**src/rtl/stack_pkg.sv**
```systemverilog
// Shared encodings for the stack engine: push-source select, read tags, assembler states.
package stack_pkg;

  localparam int CCR_W = 3;
  localparam int PC_W  = 32;

  typedef enum logic [1:0] {
    SEL_REG   = 2'b00,
    SEL_PC_LO = 2'b01,
    SEL_PC_HI = 2'b10,
    SEL_CCR   = 2'b11
  } data_sel_e;

  typedef enum logic [2:0] {
    TAG_NONE,
    TAG_REG,
    TAG_CCR,
    TAG_PC_HI,
    TAG_PC_LO
  } rd_tag_e;

  typedef enum logic {
    ASM_EMPTY,
    ASM_HAVE_HI
  } asm_state_e;

endpackage

```
**src/rtl/stack_engine_pc_assembler.sv**
```systemverilog
// Rebuilds a full PC from the high half followed by the low half popped off the stack.
// A low half arriving with no high half pending is reported as an orphan and dropped.
module pc_assembler
  import stack_pkg::*;
#(
  parameter int HALF_W = 16
) (
  input  logic                clk,
  input  logic                rst,
  input  logic                hi_valid_i,
  input  logic                lo_valid_i,
  input  logic [HALF_W-1:0]   half_i,
  output logic [2*HALF_W-1:0] pc_o,
  output logic                pc_valid_o,
  output logic                orphan_o
);

  asm_state_e state_q, state_d;
  logic [HALF_W-1:0]   hi_q;
  logic [2*HALF_W-1:0] pc_q;
  logic                valid_q;
  logic                load_hi, emit;

  always_ff @(posedge clk or posedge rst) begin
    if (rst) state_q <= ASM_EMPTY;
    else     state_q <= state_d;
  end

  always_comb begin
    state_d = state_q;
    case (state_q)
      ASM_EMPTY:   if (hi_valid_i) state_d = ASM_HAVE_HI;
      ASM_HAVE_HI: if (lo_valid_i) state_d = ASM_EMPTY;
      default:     state_d = ASM_EMPTY;
    endcase
  end

  always_comb begin
    load_hi  = hi_valid_i;
    emit     = (state_q == ASM_HAVE_HI) && lo_valid_i;
    orphan_o = (state_q == ASM_EMPTY) && lo_valid_i;
  end

  always_ff @(posedge clk or posedge rst) begin
    if (rst) begin
      hi_q    <= '0;
      pc_q    <= '0;
      valid_q <= 1'b0;
    end else begin
      if (load_hi) hi_q <= half_i;
      if (emit)    pc_q <= {hi_q, half_i};
      valid_q <= emit;
    end
  end

  assign pc_o       = pc_q;
  assign pc_valid_o = valid_q;

endmodule

```
**src/rtl/stack_engine.sv**
```systemverilog
// Stack responder: owns SP, drives stack memory accesses, routes popped words by read tag.
// Build option STACK_BOUNDS_CHECK_EN suppresses push at SP==0 and pop at SP==SP_INIT.
module stack_engine
  import stack_pkg::*;
#(
  parameter int                ADDR_W  = 11,
  parameter int                DATA_W  = 16,
  parameter logic [ADDR_W-1:0] SP_INIT = {ADDR_W{1'b1}}
) (
  input  logic              clk,
  input  logic              rst,
  input  logic              stack,
  input  logic              mem_wr,
  input  logic              mem_rd,
  input  logic [1:0]        mem_data_sel,
  input  logic              pop_pc1,
  input  logic              pop_pc2,
  input  logic              pop_ccr,
  input  logic [DATA_W-1:0] reg_data,
  input  logic [PC_W-1:0]   pc_in,
  input  logic [CCR_W-1:0]  ccr_in,
  input  logic [DATA_W-1:0] mem_rdata,
  output logic [ADDR_W-1:0] mem_addr,
  output logic [DATA_W-1:0] mem_wdata,
  output logic              mem_we,
  output logic              mem_re,
  output logic [ADDR_W-1:0] sp,
  output logic [DATA_W-1:0] pop_data,
  output logic              pop_data_valid,
  output logic [PC_W-1:0]   pc_restored,
  output logic              pc_restore_valid,
  output logic [CCR_W-1:0]  ccr_restored,
  output logic              ccr_restore_valid,
  output logic              stack_err
);

  logic [ADDR_W-1:0] sp_q, sp_d, sp_inc;
  rd_tag_e           tag_q, tag_d;
  logic [DATA_W-1:0] pop_data_q;
  logic              pop_v_q;
  logic [CCR_W-1:0]  ccr_q;
  logic              ccr_v_q;
  logic              err_q;
  logic              push_req, pop_req, conflict;
  logic              push_ok, pop_ok, bound_err, orphan;

  assign push_req = stack && mem_wr && !mem_rd;
  assign pop_req  = stack && mem_rd && !mem_wr;
  assign conflict = stack && mem_wr && mem_rd;
  assign sp_inc   = sp_q + ADDR_W'(1);

`ifdef STACK_BOUNDS_CHECK_EN
  assign push_ok   = push_req && (sp_q != '0);
  assign pop_ok    = pop_req && (sp_q != SP_INIT);
  assign bound_err = (push_req && !push_ok) || (pop_req && !pop_ok);
`else
  assign push_ok   = push_req;
  assign pop_ok    = pop_req;
  assign bound_err = 1'b0;
`endif

  assign mem_we   = push_ok;
  assign mem_re   = pop_ok;
  assign mem_addr = pop_ok ? sp_inc : sp_q;

  always_comb begin
    mem_wdata = '0;
    case (data_sel_e'(mem_data_sel))
      SEL_REG:   mem_wdata = reg_data;
      SEL_PC_LO: mem_wdata = DATA_W'(pc_in[PC_W/2-1:0]);
      SEL_PC_HI: mem_wdata = DATA_W'(pc_in[PC_W-1:PC_W/2]);
      SEL_CCR:   mem_wdata = DATA_W'(ccr_in);
      default:   mem_wdata = '0;
    endcase
  end

  always_comb begin
    sp_d  = sp_q;
    tag_d = TAG_NONE;
    if (push_ok) begin
      sp_d = sp_q - ADDR_W'(1);
    end else if (pop_ok) begin
      sp_d = sp_inc;
      if (pop_ccr)      tag_d = TAG_CCR;
      else if (pop_pc2) tag_d = TAG_PC_HI;
      else if (pop_pc1) tag_d = TAG_PC_LO;
      else              tag_d = TAG_REG;
    end
  end

  always_ff @(posedge clk or posedge rst) begin
    if (rst) begin
      sp_q       <= SP_INIT;
      tag_q      <= TAG_NONE;
      pop_data_q <= '0;
      pop_v_q    <= 1'b0;
      ccr_q      <= '0;
      ccr_v_q    <= 1'b0;
      err_q      <= 1'b0;
    end else begin
      sp_q    <= sp_d;
      tag_q   <= tag_d;
      pop_v_q <= (tag_q == TAG_REG);
      ccr_v_q <= (tag_q == TAG_CCR);
      if (tag_q == TAG_REG) pop_data_q <= mem_rdata;
      if (tag_q == TAG_CCR) ccr_q <= mem_rdata[CCR_W-1:0];
      err_q <= err_q || conflict || bound_err || orphan;
    end
  end

  pc_assembler #(.HALF_W(PC_W/2)) u_pc_assembler (
    .clk        (clk),
    .rst        (rst),
    .hi_valid_i (tag_q == TAG_PC_HI),
    .lo_valid_i (tag_q == TAG_PC_LO),
    .half_i     (mem_rdata[PC_W/2-1:0]),
    .pc_o       (pc_restored),
    .pc_valid_o (pc_restore_valid),
    .orphan_o   (orphan)
  );

  assign sp                = sp_q;
  assign pop_data          = pop_data_q;
  assign pop_data_valid    = pop_v_q;
  assign ccr_restored      = ccr_q;
  assign ccr_restore_valid = ccr_v_q;
  assign stack_err         = err_q;

endmodule

```
**config.mk**
```make
export PLATFORM = ihp-sg13g2
export DESIGN_NAME = stack_engine
export DESIGN_NICKNAME = d
export VERILOG_FILES = /design/src/rtl/stack_pkg.sv /design/src/rtl/stack_engine_pc_assembler.sv /design/src/rtl/stack_engine.sv
export SDC_FILE = /design/constraint.sdc
export NUM_CORES = 1
export LEC_CHECK = 0
export BUFFER_PORTS_ARGS = -buffer_cell sg13g2_buf_2
export CORE_UTILIZATION = 50
export DETAILED_ROUTE_END_ITERATION = 12
export MAX_ROUTING_LAYER = Metal4
export PLACE_DENSITY = 0.9
export SLEW_MARGIN = 20
export SYNTH_ARGS = -nofsm -noshare
export SYNTH_HDL_FRONTEND = slang
export SYNTH_SLANG_ARGS = --single-unit
```
**constraint.sdc**
```tcl
create_clock -name clk -period 2.1 [get_ports clk]
set_input_delay 0.105 -clock clk [delete_from_list [all_inputs] [get_ports clk]]
set_output_delay 0.105 -clock clk [all_outputs]
set_load 0.005 [all_outputs]
```
==> impl_metrics.csv, run 1 <==
group,metric,value,unit
sta,skew,0.007667,ns
routing,vias,3306,
global_route,grt_pass1_wl,25.96,mm
global_route,grt_pass1_vias,3522,
synthesis,ys.flop_type,"dfrbpq_1",
synthesis,yosys.cell_types.count,29,
critical_path,worstPathMaxFanout,8,
finish,layout.nets,636,
worst_hold_path,hold_path_class,"in2reg",
sta,worst_slew_pin_slew,0.2972,ns
critical_path,crit_slowest_cell,"nor4_2",
die,initial_core_util,51.46,%
synthesis,yosys_register_bits,86,
die,boundaryPins,172,
clock_network,cts_root_buffer,"buf_4",
placed_design,pre_cts_ws,0.8780,ns
routing,routed-wl-metal3,7.202,mm
sta,drv_fanout,1,
synthesis,syn_nets,407,
run_status,violations,"max-fanout violations",
placed_design,io_buffers,171,
clock_network,htreeDepth,4,
placed_design,dp_hpwl,13.04,mm
synthesis,synth_area_leader_cell,"dfrbpq_1",
sta,setup_viol,0,
critical_path,path_depth,6,
finish,antenna-diode-count,0,
synthesis,syn_area,7236,µm²
power,p_per_area,452.7,nW/µm²
finish,drive_gt1_share,34.04,%
clock_network,clk-insertion-delay-late,0.33,ns
clock_network,path_clk_slew,0.04,ns
critical_path,critPathLaunchType,"register",
sta,layout_setup_ws,0.4988,ns
synthesis,syn_area_per_cell,21.93,µm²
critical_path,required,2.00,ns
placed_design,place_area,8851,µm²
critical_path,path_cells,"buf_1 > or4_1 > nor4_2 > nand2_1 > xnor2_1 > buf_2",
placed_design,place_congestion,0.7733,
sta,fmax,624.5,MHz
finish,finish.instance_area,9656,µm²
die,die_w,155.3,µm
die,tap_cells,0,
routing,via_per_inst,5.831,
routing,routed_wl,17.04,mm
critical_path,arrival,1.50,ns
sta,fin_hold_ws,0.03150,ns
run_status,status,"finished with violations",
synthesis,synthTopCellsByArea,"dfrbpq_1, mux2_1, xnor2_1",
critical_path,reg2reg_depth,5,
sta,rsz0062_at_grt,"false",
sta,period_share,76.25,%
routing,firstDrtPassIters,4,
critical_path,r2r_slack,0.88,ns
sta,drv_slew,0,
job,cap_violations,0,
clock_network,cts_buffers,17,
die,core_area,14060,µm²
clock_network,cts_tree,"built",
clock_network,cts_setup_buffers,0,
routing,wl_per_cell,30.05,µm
die,die_y,155.3,µm
die,die_area,24120,µm²
finish,fillers,607,
power,irDropWorstVdd,0.007256,V
critical_path,crit_family,"simple AND/OR/NAND/NOR gates",
sta,period_minus_slack,1.601,ns
routing,drc,0,
routing,postRouteAntennaNets,0,
synthesis,ys_seq_area_share,58.23,%
critical_path,crit_type,"reg2out",
critical_path,endpoint_kind,"primary output",
critical_path,slowest_delay,0.24,ns
die,row_count,31,
worst_hold_path,whs_path_depth,3,
global_route,track_usage,13.20,%
critical_path,worstPathBufferInverterCount,2,
synthesis,synth_top_area_share,58.23,%
power,cellLeakagePower,357.8,nW
global_route,grt_max_degree,17,
synthesis,yosysMostFrequentCell,"dfrbpq_1",
sta,relSlewSlack,88.15,%
routing,wirelength_metal2,9.585,mm
clock_network,cts_buffer_depth,2,
synthesis,synth_common_cells,"dfrbpq_1, mux2_1, a21oi_1, nor2b_1",
sta,tns,0,ns
routing,initialDrtViolationCount,124,
synthesis,netlist_instances,330,
clock_network,cts_sinks,86,
global_route,antenna_found_initial,0,
global_route,overflow,0,
finish,area_growth,33.45,%
routing,dr_wl_metal4,249,µm
sta,hold_viol,0,
synthesis,yosys_warnings,1,
-- placed cells by master (no fill, tap or decap), drive strengths merged --
cell type / count
xnor2: 18
nor2b: 19
dfrbpq: 86
inv: 27
o21ai: 18
nand2: 19
nor2: 12
a21oi: 19
dlygate4sd3: 22
or3: 3
a22oi: 2
nand3b: 3
or2: 1
or4: 3
buf: 221
nand3: 3
and3: 1
nand2b: 3
mux4: 3
mux2: 69
nor4: 4
nor3: 6
and2: 2
nand4: 3
-- state kept, by name, indices dropped and copies added (netlist names) --
name / cells
u_pc_assembler.hi_q: 16
ccr_restored: 3
pop_data: 16
u_pc_assembler.state_q: 1
ccr_restore_valid: 1
sp: 11
pop_data_valid: 1
u_pc_assembler.pc_valid_o: 1
u_pc_assembler.pc_o: 32
stack_err: 1
tag_q: 3
-- final timing paths --
kind,start,end
setup / recovery,sp[0],mem_addr[10]
hold / removal,mem_wr,stack_err
setup reg to reg,sp[0],sp[10]
hold reg to reg,sp[10],sp[10]
max in group asynchronous,rst,u_pc_assembler.pc_o[30]
min in group asynchronous,rst,u_pc_assembler.hi_q[8]
-- through the flow --
stage / power [mW] / instances / utilization [%]
final: 4.371 / 567 / 68.67
after global routing: 4.537 / 567 / 68.67
after CTS: 4.369 / 566 / 68.55
after detailed placement: 3.338 / 518 / 62.94
after global placement: 3.304 / 518 / 62.94
after floorplan: 2.999 / 330 / -
-- cell type report --
type	count	area, µm²	area share [%]
Sequential cell	86	4213	43.63
Multi-Input combinational cell	211	2754	28.52
Timing Repair Buffer	226	2150	22.27
Clock buffer	17	391.9	4.059
Inverter	17	92.53	0.9583
Clock inverter	10	54.43	0.5637
-- layer usage --
layer | GRT usage (%) | part of all wire [%]
Metal2 | 25.13 | 56
Metal3 | 14.19 | 42
Metal4 | 0 | 1.5
Metal5 | - | 0
-- worst register-to-register path, stage by stage (launching register included) --
cell      delay, ns
dfrbpq_1       0.18
buf_1          0.15
or4_1          0.23
nor4_2         0.24
a22oi_1        0.17
xnor2_1        0.13
-- where the power goes --
| group | internal, mW | switching (mW) |
|---|---|---|
| clock | 0.588 | 0.428 |
| sequential | 2.49 | 0.132 |
| combinational | 0.403 | 0.333 |
| total | 3.48 | 0.893 |
-- logic make-up (layout without fill, tap and decap cells) --
kind of cell / Yosys count / count (layout) / share of synthesized area (%)
xor gates and xnor gates: 18 / 18 / 3.611
DFF: 86 / 86 / 58.23
muxes: 72 / 72 / 18.88
buffers and inverters: 33 / 270 / 3.711
AOI/OAI and AO/OA: 39 / 39 / 4.939
and+or+nand+nor: 82 / 82 / 10.63
-- timing repair --
item                                    in CTS  in global routing
hold endpoints to repair                    48                  1
endpoints found under the setup margin       0                  0
gates resized for setup                      0                  0
hold buffers                                21                  1
(Power assumes the default switching activity.)
==> inputs of run 2 (changes only) <==
--- a/config.mk
+++ b/config.mk
@@ -6,10 +6,10 @@
 export NUM_CORES = 1
 export LEC_CHECK = 0
 export BUFFER_PORTS_ARGS = -buffer_cell sg13g2_buf_2
-export CORE_UTILIZATION = 50
+export CORE_UTILIZATION = 45
 export DETAILED_ROUTE_END_ITERATION = 12
 export MAX_ROUTING_LAYER = Metal4
-export PLACE_DENSITY = 0.9
+export PLACE_DENSITY = 0.86
 export SLEW_MARGIN = 20
 export SYNTH_ARGS = -nofsm -noshare
 export SYNTH_HDL_FRONTEND = slang
==> constraint.sdc (replaced) <==
create_clock -name clk -period 1.3 [get_ports clk]
set_input_delay 0.065 -clock clk [delete_from_list [all_inputs] [get_ports clk]]
set_output_delay 0.065 -clock clk [all_outputs]
set_load 0.005 [all_outputs]
==> run 2 against run 1 <==
  * The flow finishes with violations (max-fanout violations, negative setup slack)
  * Critical endpoint is now mem_addr[8]
  * Combinational power increased by 78%
  * Clock skew decreased by 0.0042 ns
  * Highest routed layer unchanged
  * Sequential power increased by 61%
  * Final cell count increased by 4.2%
  * Via count increased by 2.4%
  * Flip-flop and latch count unchanged
  * Design area increased by 2.8%
  * Critical path depth increased by 1
==> impl_metrics.csv, run 2 (synthesis gave the netlist of run 1 again) <==
group,metric,value,unit
run_status,violations,"max-fanout violations, negative setup slack",
finish,largest_reg_flops,32,
critical_path,endpoint_kind,"primary output",
routing,initialDrtViolationCount,183,
sta,period_minus_slack,1.354,ns
routing,wl_per_cell,28.66,µm
critical_path,crit_family,"simple AND/OR/NAND/NOR gates",
finish,fillers,720,
clock_network,htreeDepth,4,
finish,layout_common_cells,"buf_2, dfrbpq_1, mux2_1",
critical_path,path_cells,"buf_2 > buf_2 > or3_1 > or4_1 > buf_2 > xnor2_1 > buf_2",
clock_network,cts_buffers,17,
die,die_y,161.8,µm
clock_network,cts_root_buffer,"buf_4",
global_route,antenna_found_initial,0,
sta,hold_viol,0,
finish,fin_util,63.01,%
clock_network,cts_sinks,86,
sta,tns,-0.1646,ns
power,p_per_area,722.1,nW/µm²
power,irDropWorstVdd,0.008352,V
sta,rsz0062_at_grt,"true",
critical_path,arrival,1.29,ns
sta,layout_setup_ws,-0.05354,ns
routing,via_per_inst,5.726,
critical_path,required,1.24,ns
worst_hold_path,whs_path_depth,4,
critical_path,critPathLaunchType,"register",
sta,worst_slew_pin_slew,0.2854,ns
finish,drive_gt1_share,36.21,%
sta,skew,0.003473,ns
sta,drv_slew,0,
global_route,grt_pass1_vias,3587,
critical_path,worstPathMaxFanout,2,
placed_design,pre_cts_ws,0.2062,ns
die,core_area,15750,µm²
die,row_count,33,
global_route,overflow,0,
finish,final_common_cell,"buf_2",
clock_network,clk-insertion-delay-late,0.33,ns
critical_path,crit_path_frequent_cell,"buf_2",
sta,period_share,104.1,%
routing,drc,0,
routing,vias,3384,
finish,antenna-diode-count,0,
critical_path,r2r_start,"sp[1]",
critical_path,rr_endpoint,"sp[9]",
placed_design,io_buffers,171,
global_route,grt_max_degree,17,
die,die_w,161.8,µm
sta,drv_fanout,1,
job,cap_violations,0,
worst_hold_path,hold_path_class,"in2reg",
worst_hold_path,min_to,"sp[0]",
finish,instances_no_fill,591,
critical_path,slowest_delay,0.20,ns
placed_design,dp_cells,521,
die,tap_cells,0,
placed_design,place_congestion,0.7862,
die,die_area,26180,µm²
critical_path,r2r_slack,0.04,ns
clock_network,cts_tree,"built",
run_status,status,"finished with violations",
placed_design,dp_hpwl,13.02,mm
die,initial_core_util,45.95,%
die,boundaryPins,172,
routing,postRouteAntennaNets,0,
routing,routed_wl,16.94,mm
power,cellLeakagePower,450.7,nW
finish,area_growth,37.14,%
clock_network,cts_buffer_depth,2,
clock_network,path_clk_slew,0.03,ns
sta,fmax,738.8,MHz
critical_path,worstPathBufferInverterCount,4,
critical_path,reg2reg_depth,9,
routing,firstDrtPassIters,4,
finish,layout.nets,660,
sta,relSlewSlack,88.62,%
global_route,grt_pass1_wl,25.87,mm
critical_path,crit_type,"reg2out",
worst_hold_path,hp-start,"mem_rd",
global_route,track_usage,12.18,%
sta,setup_viol,6,
critical_path,crit_slowest_cell,"or4_1",
[run 2: worst register-to-register path, delay by kind of cell (launching register included)]
kind	cells	stage delay (ns)
flip-flops	1	0.18
XOR/XNOR	1	0.11
AO/OA/AOI/OAI	1	0.10
AND/OR/NAND/NOR	2	0.35
buffers and inverters	5	0.38
[run 2: worst max-delay path by stage]
stage / startpoint / to / cells after the start
5_1_grt: sp[1] / mem_addr[9] / 7
3_3_place_gp: tag_q[0] / pop_data[14] / 4
3_5_place_dp: sp[0] / mem_addr[10] / 5
2_1_floorplan: rst / ccr_restore_valid / 1
6_report: sp[1] / mem_addr[8] / 7
4_1_cts: sp[1] / mem_addr[9] / 7
[run 2: per-layer routing]
layer	global-route usage (%)	wire length, µm
Metal2	21.07	8336
Metal3	14.65	8198
Metal4	0.08684	402
Metal5	-	0
[run 2: repair_timing]
action	4_1_cts	5_1_grt
setup buffers	12	7
gates resized for setup	10	6
setup endpoints to repair	7	10
endpoints found under the hold margin	57	0
pin swaps	5	3
hold buffers	24	0
[run 2: power breakdown]
group | switching [mW] | internal (mW)
clock | 0.685 | 0.951
combinational | 0.596 | 0.713
sequential | 0.190 | 4.03
[run 2: metrics by stage]
stage | hold WS [ns] | power [mW] | area (µm²)
after floorplan | 0.1237 | 4.836 | 7238
after CTS | 0.05114 | 7.141 | 9856
after detailed placement | 0.2092 | 5.398 | 8892
after global routing | 0.07025 | 7.466 | 9923
final | 0.08500 | 7.166 | 9923
after global placement | 0.2049 | 5.341 | 8892
[run 2: area by class of cell]
type                    count  area [µm²]  share of cell area, %
inverters                  17       94.35                 0.9508
flip-flops and latches     86        4222                  42.55
multi-input cells         211        2789                  28.10
clock buffers              17       391.9                  3.950
clock inverters            10       54.43                 0.5485
repair buffers            250        2371                  23.90
==> inputs of run 3 (changes only) <==
--- a/config.mk
+++ b/config.mk
@@ -5,11 +5,12 @@
 export SDC_FILE = /design/constraint.sdc
 export NUM_CORES = 1
 export LEC_CHECK = 0
+export ABC_AREA = 1
 export BUFFER_PORTS_ARGS = -buffer_cell sg13g2_buf_2
 export CORE_UTILIZATION = 45
 export DETAILED_ROUTE_END_ITERATION = 12
 export MAX_ROUTING_LAYER = Metal4
-export PLACE_DENSITY = 0.86
+export PLACE_DENSITY = 0.87
 export SLEW_MARGIN = 20
 export SYNTH_ARGS = -nofsm -noshare
 export SYNTH_HDL_FRONTEND = slang
==> run 3 against run 2 <==
  * The run still ends with max-fanout violations, negative setup slack unresolved
  * Highest routed layer unchanged
  * Final cell count grew 15%
  * Non-clock buffer count grew 11
  * Synthesized area shrank 3.3%
  * Sequential power is essentially flat
  * Maximum frequency shrank 11%
  * Register-to-register slack lost 0.04 ns
  * Critical path depth grew 1
  * Clock power is essentially flat
  * Design area shrank 1.1%
  * Largest cell class unchanged
  * Clock skew grew 0.0018 ns
  * First-iteration DRC count shrank 13%
  * Total power grew 2.0%
==> impl_metrics.csv, run 3 <==
group,metric,value,unit
sta,drv_slew,0,
finish,fin_util,65.26,%
sta,relSlewSlack,84.85,%
clock_network,cts_sinks,86,
die,die_y,159.7,µm
critical_path,r2r_slack,0,ns
critical_path,endpoint_kind,"primary output",
sta,period_share,116.4,%
worst_hold_path,hold_path_class,"in2reg",
finish,layout_common_cells,"buf_2, nand2_1, dfrbpq_1",
global_route,antenna_found_initial,0,
routing,wl_per_cell,25.29,µm
synthesis,netlist_instances,412,
synthesis,synth_top_area_share,60.22,%
placed_design,place_area,8774,µm²
clock_network,cts_tree,"built",
synthesis,synth_area_leader_cell,"dfrbpq_1",
sta,hold_viol,0,
clock_network,htreeDepth,4,
power,p_per_area,744.8,nW/µm²
routing,postRouteAntennaNets,0,
routing,vias,3770,
finish,drive_gt1_share,32.40,%
critical_path,crit_type,"reg2out",
synthesis,yosys_register_bits,86,
die,tap_cells,0,
placed_design,io_buffers,171,
finish,layout.nets,751,
critical_path,required,1.24,ns
power,irDropWorstVdd,0.01239,V
sta,worst_slew_pin_slew,0.3798,ns
clock_network,cts_buffer_depth,2,
power,power_frac_seq,57.8,%
global_route,track_usage,12.49,%
global_route,grt_max_degree,17,
sta,layout_setup_ws,-0.2129,ns
finish,area_growth,40.27,%
clock_network,clk-insertion-delay-late,0.33,ns
finish,final_common_cell,"buf_2",
die,core_area,15040,µm²
power,switching_share,22.02,%
routing,firstDrtPassIters,4,
die,row_count,32,
sta,rsz0062_at_grt,"true",
power,power.switching,1.610,mW
synthesis,syn_area,6996,µm²
synthesis,syn_area_per_cell,16.98,µm²
clock_network,cts_root_buffer,"buf_4",
routing,via_per_inst,5.528,
critical_path,arrival,1.45,ns
synthesis,synthTopCellsByArea,"dfrbpq_1, nand2_1, o21ai_1",
critical_path,worstPathMaxFanout,4,
sta,drv_fanout,1,
die,initial_core_util,46.53,%
sta,skew,0.005313,ns
global_route,grt_pass1_wl,26.47,mm
synthesis,ys.flop_type,"dfrbpq_1",
finish,finish.instance_area,9814,µm²
clock_network,cts_buffers,17,
power,internal_power,5.700,mW
die,die_w,159.7,µm
synthesis,yosys.cell_types.count,24,
routing,initialDrtViolationCount,159,
run_status,violations,"max-fanout violations, negative setup slack",
die,boundaryPins,172,
power,cellLeakagePower,398.3,nW
clock_network,path_clk_slew,0.04,ns
placed_design,place_congestion,0.7625,
routing,drc,0,
synthesis,syn_nets,489,
placed_design,dp_hpwl,13.24,mm
finish,antenna-diode-count,0,
power,p_clk_share,22.4,%
job,cap_violations,0,
finish,largest_reg_flops,32,
global_route,overflow,0,
synthesis,yosys_warnings,1,
power,p_total,7.310,mW
critical_path,critPathLaunchType,"register",
sta,period_minus_slack,1.513,ns
synthesis,ys_seq_area_share,60.22,%
synthesis,yosysMostFrequentCell,"nand2_1",
sta,fmax,661.0,MHz
run_status,status,"finished with violations",
synthesis,synth_common_cells,"nand2_1, dfrbpq_1, o21ai_1",
die,die_area,25500,µm²
routing,routed_wl,17.25,mm
power,comb_power_share,19.9,%
sta,setup_viol,6,
global_route,grt_pass1_vias,3825,
[run 3: cell count changes after synthesis, moves of 5 or more]
cell,change
xnor2_1,-12
a22oi_1,+5
nor2b_1,-14
inv_1,+23
buf_1,+11
nand3_1,+16
mux2_1,-53
o21ai_1,+34
nand2_1,+95
buf_2,-8
[run 3: final timing paths]
path	end	startpoint	depth (start not counted)
max	mem_addr[8]	sp[0]	8
min	sp[10]	stack	5
max reg2reg	sp[10]	sp[1]	13
min reg2reg	pop_data[13]	pop_data[13]	2
max in group asynchronous	pop_data[14]	rst	4
min in group asynchronous	sp[6]	rst	3
[run 3: final cells by class]
cell class / instances / area, µm²
timing repair buffer: 261 / 2442
clock inverter: 10 / 54.43
sequential: 86 / 4217
clock buffer: 17 / 391.9
fill: 760 / 5224
inverter: 42 / 244.9
multi-input combinational: 266 / 2464
[run 3: metal layers]
layer,wire [µm],track usage (%)
Metal5,0,-
Metal4,690,0.2485
Metal3,6884,13.10
Metal2,9673,23.93
[run 3: critical path, stage by stage, from the launching register on]
cell      delay, ns
dfrbpq_2       0.20
inv_4          0.03
nand2_2        0.06
nor3_2         0.09
nand4_1        0.18
nor3_2         0.18
buf_2          0.14
xnor2_1        0.13
buf_2          0.12
[run 3: what timing repair did]
action                                  CTS  global route
endpoints found under the setup margin    7            10
endpoints found under the hold margin    53             0
hold buffers                             24             0
pin swaps                                 4             8
gates resized for setup                   6            14
setup buffers                             6            13
cloned                                    0             0
[run 3: power by group through the flow]
stage / clock, mW / sequential [mW] / combinational (mW)
after CTS: 1.66 / 4.21 / 1.36
after floorplan: 0 / 4.21 / 0.576
after global routing: 1.77 / 4.26 / 1.62
final: 1.63 / 4.22 / 1.45
after detailed placement: 0 / 4.23 / 1.27
after global placement: 0 / 4.22 / 1.21
[run 3: kinds of logic after synthesis]
| group | after synthesis | synth area share (%) |
|---|---|---|
| DFF | 86 | 60.22 |
| and+or+nand+nor | 163 | 18.28 |
| buffers and inverters | 60 | 5.343 |
| AOI/OAI and AO/OA | 81 | 10.76 |
| xor gates and xnor gates | 6 | 1.245 |
| muxes | 16 | 4.150 |
[run 3: stage by stage]
| step | TNS [ns] | std cells | worst slack [ns] | hold WS (ns) |
|---|---|---|---|---|
| floorplan | 0 | 412 | 0.07844 | 0.1237 |
| global placement | 0 | 613 | 0.04452 | 0.2016 |
| detailed placement | 0 | 613 | 0.01608 | 0.2062 |
| CTS | -0.5425 | 670 | -0.1822 | 0.004269 |
| global route | -1.885 | 682 | -0.3187 | 0.03206 |
| finish | -0.9300 | 682 | -0.2129 | 0.01354 |
